<file path="config.mk">
export PLATFORM = asap7
export DESIGN_NAME = stg_if
export DESIGN_NICKNAME = d
export VERILOG_FILES = /design/src/rtl/stg_if_pkg.sv /design/src/rtl/stg_if.sv
export SDC_FILE = /design/constraint.sdc
export NUM_CORES = 1
export LEC_CHECK = 0
export ABC_AREA = 1
export ABC_CLOCK_PERIOD_IN_PS = 280
export BUFFER_PORTS_ARGS = -buffer_cell BUFx4_ASAP7_75t_R
export CORE_UTILIZATION = 60
export CORNER = TC
export CTS_BUF_LIST = BUFx4_ASAP7_75t_R
export DETAILED_ROUTE_END_ITERATION = 12
export PLACE_DENSITY_LB_ADDON = 0.3
export SYNTH_ARGS = -nofsm -noshare
export SYNTH_HDL_FRONTEND = slang
export SYNTH_SLANG_ARGS = --single-unit
</file>
<file path="constraint.sdc">
# times in ps, capacitances in fF
create_clock -name iw_clk -period 280 [get_ports iw_clk]
set_input_delay 28 -clock iw_clk [delete_from_list [all_inputs] [get_ports iw_clk]]
set_output_delay 28 -clock iw_clk [all_outputs]
set_load 5 [all_outputs]
</file>
<file path="src/rtl/stg_if_pkg.sv">
// Shared definitions for the instruction-fetch stage: the address/data width
// macros, the fetch FSM state type and the wrapping PC increment helper.

`ifndef SIZES_VH
`define SIZES_VH
`define SIZE_ADDR 8
`define HBIT_ADDR 7
`define SIZE_DATA 32
`define HBIT_DATA 31
`endif

package stg_if_pkg;

    // Fetch controller states:
    // S_IDLE  waiting one clock before issuing the first request
    // S_REQ   a fetch to req_addr is outstanding
    // S_DROP  a fetch is outstanding but its response will be thrown away
    // S_HOLD  a response is parked in the skid buffer while downstream stalls
    typedef enum logic [1:0] {
        S_IDLE = 2'd0,
        S_REQ  = 2'd1,
        S_DROP = 2'd2,
        S_HOLD = 2'd3
    } fetch_state_t;

    // Next sequential word address; wraps from all-ones back to zero.
    function automatic logic [`HBIT_ADDR:0] next_addr(input logic [`HBIT_ADDR:0] addr);
        return addr + {{`HBIT_ADDR{1'b0}}, 1'b1};
    endfunction

endpackage

</file>
<file path="src/rtl/stg_if.sv">
// Instruction-fetch stage. Issues word requests to instruction memory, presents
// one registered instruction per cycle to the next stage, parks a response in a
// one-entry skid buffer when the next stage stalls, and redirects on flush while
// discarding any response that belongs to the old instruction stream.

module stg_if
    import stg_if_pkg::*;
#(
    parameter logic [`HBIT_ADDR:0] RESET_PC = '0
) (
    input  logic                  iw_clk,
    input  logic                  iw_rst_n,
    input  logic                  iw_stall,
    input  logic                  iw_flush,
    input  logic [`HBIT_ADDR:0]   iw_branch_pc,
    output logic                  ow_imem_req,
    output logic [`HBIT_ADDR:0]   ow_imem_addr,
    input  logic                  iw_imem_ack,
    input  logic [`HBIT_DATA:0]   iw_imem_data,
    output logic [`HBIT_ADDR:0]   ow_pc,
    output logic [`HBIT_DATA:0]   ow_instr,
    output logic                  ow_valid
);

    fetch_state_t          state;
    logic [`HBIT_ADDR:0]   fetch_pc;
    logic [`HBIT_ADDR:0]   req_addr;
    logic [`HBIT_ADDR:0]   hold_pc;
    logic [`HBIT_DATA:0]   hold_instr;

    // The request strobe is a pure decode of the state register, so it drops
    // the instant reset forces S_IDLE and never glitches on input changes.
    assign ow_imem_req  = (state == S_REQ) || (state == S_DROP);
    assign ow_imem_addr = req_addr;

    // Fetch FSM: sequences requests, captures responses into the output latch or
    // the skid buffer, and handles redirects with priority over stall and ack.
    always_ff @(posedge iw_clk or negedge iw_rst_n) begin
        if (!iw_rst_n) begin
            state      <= S_IDLE;
            fetch_pc   <= RESET_PC;
            req_addr   <= RESET_PC;
            hold_pc    <= '0;
            hold_instr <= '0;
            ow_pc      <= '0;
            ow_instr   <= '0;
            ow_valid   <= 1'b0;
        end else begin
            case (state)
                S_IDLE: begin
                    if (iw_flush) begin
                        fetch_pc <= iw_branch_pc;
                        ow_pc    <= '0;
                        ow_instr <= '0;
                        ow_valid <= 1'b0;
                    end else begin
                        req_addr <= fetch_pc;
                        state    <= S_REQ;
                    end
                end

                S_REQ: begin
                    if (iw_flush) begin
                        fetch_pc <= iw_branch_pc;
                        ow_pc    <= '0;
                        ow_instr <= '0;
                        ow_valid <= 1'b0;
                        if (iw_imem_ack) begin
                            req_addr <= iw_branch_pc;
                        end else begin
                            state <= S_DROP;
                        end
                    end else if (iw_imem_ack) begin
                        fetch_pc <= next_addr(req_addr);
                        if (iw_stall) begin
                            hold_pc    <= req_addr;
                            hold_instr <= iw_imem_data;
                            state      <= S_HOLD;
                        end else begin
                            ow_pc    <= req_addr;
                            ow_instr <= iw_imem_data;
                            ow_valid <= 1'b1;
                            req_addr <= next_addr(req_addr);
                        end
                    end else if (!iw_stall) begin
                        ow_pc    <= '0;
                        ow_instr <= '0;
                        ow_valid <= 1'b0;
                    end
                end

                S_DROP: begin
                    // A redirect that coincides with the stale response can jump
                    // straight to the new target; otherwise only fetch_pc moves.
                    if (iw_flush) begin
                        fetch_pc <= iw_branch_pc;
                        ow_pc    <= '0;
                        ow_instr <= '0;
                        ow_valid <= 1'b0;
                        if (iw_imem_ack) begin
                            req_addr <= iw_branch_pc;
                            state    <= S_REQ;
                        end
                    end else if (iw_imem_ack) begin
                        req_addr <= fetch_pc;
                        state    <= S_REQ;
                    end
                end

                S_HOLD: begin
                    if (iw_flush) begin
                        fetch_pc   <= iw_branch_pc;
                        req_addr   <= iw_branch_pc;
                        hold_pc    <= '0;
                        hold_instr <= '0;
                        ow_pc      <= '0;
                        ow_instr   <= '0;
                        ow_valid   <= 1'b0;
                        state      <= S_REQ;
                    end else if (!iw_stall) begin
                        ow_pc    <= hold_pc;
                        ow_instr <= hold_instr;
                        ow_valid <= 1'b1;
                        req_addr <= fetch_pc;
                        state    <= S_REQ;
                    end
                end

                default: begin
                    state <= S_IDLE;
                end
            endcase
        end
    end

endmodule

</file>
# --- After elaboration in Yosys (flattened, before gate mapping) ---
# Index checks and enable logic that the tools add are counted.
word_totals:
  regBits: 99
  out_inout_bits: 50
classes:
  add_sub_neg: 1
  n_eq_ne: 18
  n_mux: 54
  n_reduce_logical: 11
op_table:
  columns: ["op", "n"]
  rows:
  - ["32-bit two-way mux", 10]
  - ["8-bit two-way mux", 22]
  - ["32-bit one-hot mux with 3 select lines", 1]
  - ["32-bit one-hot mux with 2 select lines", 1]
  - ["8-bit one-hot mux with 2 select lines", 2]
  - ["8-bit one-hot mux with 4 select lines", 1]
  - ["8-bit one-hot mux with 3 select lines", 1]
  - ["3-bit != test (second input constant)", 6]
  - ["2-bit two-way mux", 8]
  - ["2-bit != test (second input constant)", 6]
  - ["5-bit AND reduction", 2]
  - ["8-bit by 1-bit adder with 8-bit output (second input constant)", 1]
  - ["2-bit one-hot mux with 4 select lines", 1]
  - ["1-bit two-way mux", 6]
  - ["6-bit AND reduction", 1]
  - ["2-bit == test (second input constant)", 2]
  - ["2-bit by 1-bit != test with 1-bit output (second input constant)", 2]
  - ["4-bit != test (second input constant)", 1]
  - ["2-bit AND reduction", 2]
  - ["1-bit one-hot mux with 3 select lines", 1]
  - ["3-bit AND reduction", 1]
  - ["3-bit OR reduction", 1]
  - ["2-bit by 1-bit == test with 1-bit output (second input constant)", 1]
  - ["2-bit logical NOT", 1]
  - ["3 further kinds", 3]

# --- Logic depth before layout (Yosys ltp) ---
logic_depth:
  ltp_word: 5
  ltp_mapped: 9
  ltp_nobuf: 7

# --- Least setup slack after synthesis ---
# No wires, ideal clock.
synth_path:
  kind: "reg2reg"
  start: "reg state[0]"
  end: "reg hold_instr[10]"
  t_arrival_ps: 228.4
  required_ps: 251.7
  setup_slack_ps: 23.3
  path_stages_with_launch: 8
  synth_period_minus_slack_ps: 256.7
  path_cell_list: "DFFASRHQNx1 -> INVx1 -> NAND2x1 -> AO21x2 -> BUFx3 -> BUFx3 -> AO21x1 -> OAI21x1"
synth_via:
  elab_chain_len: 3
  word_cells_on_any_way: 9
  classes_between: "eq/ne (6); mux (1); reduce/logical (2)"
synth_rtl:
  columns: ["item", "line", "rtl"]
  rows:
  - ["from (decl)", "stg_if.sv:25", "fetch_state_t state;"]
  - ["from (signal assigned)", "stg_if.sv:40", "state <= S_IDLE;"]
  - ["from (signal assigned)", "stg_if.sv:58", "state <= S_REQ;"]
  - ["from (signal assigned)", "stg_if.sv:71", "state <= S_DROP;"]
  - ["2-bit by 1-bit == test with 1-bit output or 2-bit == test (tied branches)", "stg_if.sv:49", "case (state)"]
  - ["2-bit != test (no source line) or 2-bit nonzero test (tied branches)", null, null]
  - ["5-bit AND reduction (no source line)", null, null]
  - ["to (signal assigned)", "stg_if.sv:77", "hold_instr <= iw_imem_data;"]
  - ["to (decl)", "stg_if.sv:29", "logic [`HBIT_DATA:0] hold_instr;"]
# Parallel ways exist; a longest one is shown, timed or not.
# A chain may end at the register's enable or synchronous reset.

# --- Worst setup path in the final report ---
layout_path:
  start: "reg req_addr[5], in the netlist ow_imem_addr[5]"
  end: "out ow_imem_addr[5]"
layout_lines:
  columns: ["item", "line", "rtl"]
  rows:
  - ["from (decl)", "stg_if.sv:27", "logic [`HBIT_ADDR:0] req_addr;"]
  - ["from (signal assigned)", "stg_if.sv:57", "req_addr <= fetch_pc;"]
  - ["from (signal assigned)", "stg_if.sv:69", "req_addr <= iw_branch_pc;"]
  - ["from (signal assigned)", "stg_if.sv:83", "req_addr <= next_addr(req_addr);"]
  - ["to (decl)", "stg_if.sv:17", "output logic [`HBIT_ADDR:0] ow_imem_addr,"]
# No word-level cell between the ends.

==> metrics.md <==
| Metric | Value |
|---|---|
| Outcome | `complete, no violations` |
| Die area | `196.5 sq um` |
| Unrepaired setup endpoints after global routing | `no` |
| Leakage | `71.70 nW` |
| Final min period | `273.1 ps` |
| Arrival time at the worst endpoint | `245 ps` |
| Routed Wire Length | `1790 microns` |
| Clk network pwr share | `8.9%` |
| FF+latch count, synth | `approximately 100` |
| Tcrit/Tclk final | `97.55%` |
| RD Place Congestion | `about 0.54` |
| Worst vdd ir | `between 7000 and 8000 uV` |
| Worst slack at placement | `3.732 ps` |
| Starting Density | `between 60% and 70%` |
| Maxcap violations | `0` |
| WL/cell | `1.925 microns` |
| Warnings from Yosys | `1` |
| IO Pins | `between 90 and 100` |
| Synth cell types | `31` |
| Synthesized area per cell | `0.1418 sq um` |
| Chip Height | `around 14 microns` |
| CP required | `252 ps` |
| Commonest non-fill, non-tap cell in the layout | `BUFx4` |
| CTS buffer count | `9` |
| Setup_tns | `0 ps` |
| Worst Path Max Fanout | `5` |
| Setup Crit Path Kind | `reg2out` |
| Clock transition at path regs | `29 ps` |
| Clock root cell | `BUFx4` |
| Comb pwr share | `approximately three fifths` |
| Worst setup margin | `6.860 ps` |
| Async set or reset register ratio after synthesis | `100.0%` |
| Worst Max-Slew Pin Slew | `141.0 ps` |
| Top-area cell type share of the netlist area | `between 40% and 50%` |
| First-pass GRT wire length | `2911 microns` |
| # DRC | `0` |
| Syn Inst Count | `611` |
| Power Dens Cells | `22350 nW/um^2` |
| Int Pwr | `1.262 mW` |
| Flop pwr share | `31.5%` |
| Cell taking the most area after synthesis | `DFFASRHQNx1` |
| Buffers added on ports | `94` |
| Antenna Diode Count | `0` |
| Sw frac | `46.93%` |
| Setup violators final | `0` |
| Startpoint Class | `flop` |
| Largest net degree at the start of global routing | `73` |
| Cell Area, Synth | `86.65 sq um` |
| Via count | `around 6500` |
| Hold Violations, Final | `0` |
| Via density | `6.945` |
| Share of post-route cells with drive strength above 1 | `between 30% and 40%` |
| Area growth syn-to-layout | `22.78%` |
| Worst-Skew Late Latency | `~67 ps` |
| CTS sink count | `99` |
| Number of detailed-route iterations in the first pass | `3` |
| Vias in the first global route | `between 6000 and 7000` |
| Layout Nets | `882` |
| Util after Layout | `74.70%` |
| CTS tree | `done` |
| Core Region | `142.4 sq um` |
| HPWL after DPL | `between 1000 and 1500 microns` |
| Most frequent cells in the layout | `BUFx4, NAND2x1, DFFASRHQNx1, TIEHIx1, INVx1` |
| # H-tree levels | `3` |
| Net Sw Power | `1.116 mW` |
| Area contributors post-synth | `DFFASRHQNx1, NAND2x1, AOI22x1` |
| Final ANT Viol Nets | `0` |
| Worst hold-check path type | `in2reg` |
| Fmax | `between 3000 and 4000 MHz` |
| Row count | `44` |
| First DRT Iteration DRCs | `117` |
| Layout Skew | `5.074 ps` |
| Grt ovf | `0` |
| DIE WIDTH | `14.02 microns` |
| Clock Tree Buf Depth | `2` |
| Max transition margin | `a little under three fifths` |
| Worst Setup End Kind | `output pin` |
| # fillers | `between 700 and 800` |
| Pins over their slew limit | `0` |
| Post-synthesis sequential area ratio | `43.31%` |
| Total Routing Usage GR | `11.36%` |
| Most used DFF post-synth | `DFFASRHQNx1` |
through the flow:
step	hold WS [ps]	area (sq um)	cells	total power [mW]
6_report	2.675	106.4	930	2.378
5_1_grt	0.6309	106.4	930	2.462
4_1_cts	1.264	106.0	926	2.368
3_5_place_dp	42.55	102.0	874	2.154
3_3_place_gp	42.10	102.0	874	2.131
2_1_floorplan	6.837	90.94	709	1.883
kinds of logic (layout without fill, tap and decap cells):
kind of cell,count (synthesis),in the layout,synth area share [%]
AND/OR/NAND/NOR,167,167,18.07
flip-flops,99,99,43.31
XOR/XNOR,3,3,0.5553
buffers and inverters,112,245,8.312
other,1,99,0.05048
AO/OA/AOI/OAI,229,229,29.70
timing repair:
item / in CTS / in global routing
hold buffers: 35 / 1
pin swaps: 0 / 2
gates resized for setup: 0 / 1
setup buffers: 1 / 3
hold endpoints to repair: 91 / 1
endpoints found under the setup margin: 1 / 5
power by group through the flow:
stage / registers, mW / logic (mW) / clock network (mW)
2_1_floorplan: 0.736 / 1.15 / 0
3_3_place_gp: 0.759 / 1.37 / 0
3_5_place_dp: 0.764 / 1.39 / 0
4_1_cts: 0.748 / 1.41 / 0.213
5_1_grt: 0.758 / 1.48 / 0.225
6_report: 0.749 / 1.42 / 0.211
flip-flops by register name (all words and copies together), names as in the netlist:
register and cells:
ow_instr 32, fetch_pc 8, ow_valid 1, hold_instr 32, ow_imem_addr 8, ow_pc 8
hold_pc 8, state 2
critical path, stage by stage, from the launching register on:
cell and delay, ps:
DFFASRHQNx1 84, INVx1 48, BUFx4 46
Yosys cell counts (3+ instances only):
cell / instances
OAI21x1: 55
INVx2: 4
NAND3x1: 4
BUFx3: 14
BUFx6f: 6
AO21x1: 56
AOI22x1: 44
NAND2x2: 5
NOR3x1: 3
DFFASRHQNx1: 99
AND2x2: 13
NAND2x1: 99
BUFx2: 23
NOR2x1: 36
AOI21x1: 22
NOR2x2: 3
OA21x2: 48
XOR2x2: 3
INVx1: 61
path summary, 6_finish.rpt:
kind / startpoint / to / slack (ps) / depth (start not counted)
hold reg to reg: ow_instr[7]$_DFFE_PN0P_ / ow_instr[7]$_DFFE_PN0P_ / 57 / 1
setup / recovery: ow_imem_addr[5]$_DFFE_PN0P_ / ow_imem_addr[5] / 7 / 2
min in group asynchronous: iw_rst_n / hold_instr[14]$_DFFE_PN0P_ / 7 / 3
hold / removal: iw_branch_pc[5] / fetch_pc[5]$_DFFE_PN0P_ / 3 / 4
setup reg to reg: state[0]$_DFFE_PN0P_ / ow_instr[30]$_DFFE_PN0P_ / 8 / 8
max in group asynchronous: iw_rst_n / fetch_pc[0]$_DFFE_PN0P_ / 224 / 3
per-layer routing:
layer	vias to the layer above	GRT usage (%)	routed length, microns
M1	2363	-	-
M2	3537	25.75	601
M3	486	23.92	924
M4	73	2.155	201
M5	0	3.565	63
M6	0	0	0
M7	-	0	0
area by class of cell:
cell class,instances,area (sq um),share of cell area [%]
inverter,67,3.076,2.892
tie,99,4.330,4.070
multi-input combinational,399,41.87,39.36
clock inverter,6,0.3937,0.3700
timing repair buffer,162,15.60,14.66
tap,88,2.566,2.412
sequential,99,37.53,35.27
clock buffer,10,1.021,0.9593
No activity file was read; power rests on OpenSTA's default activity.
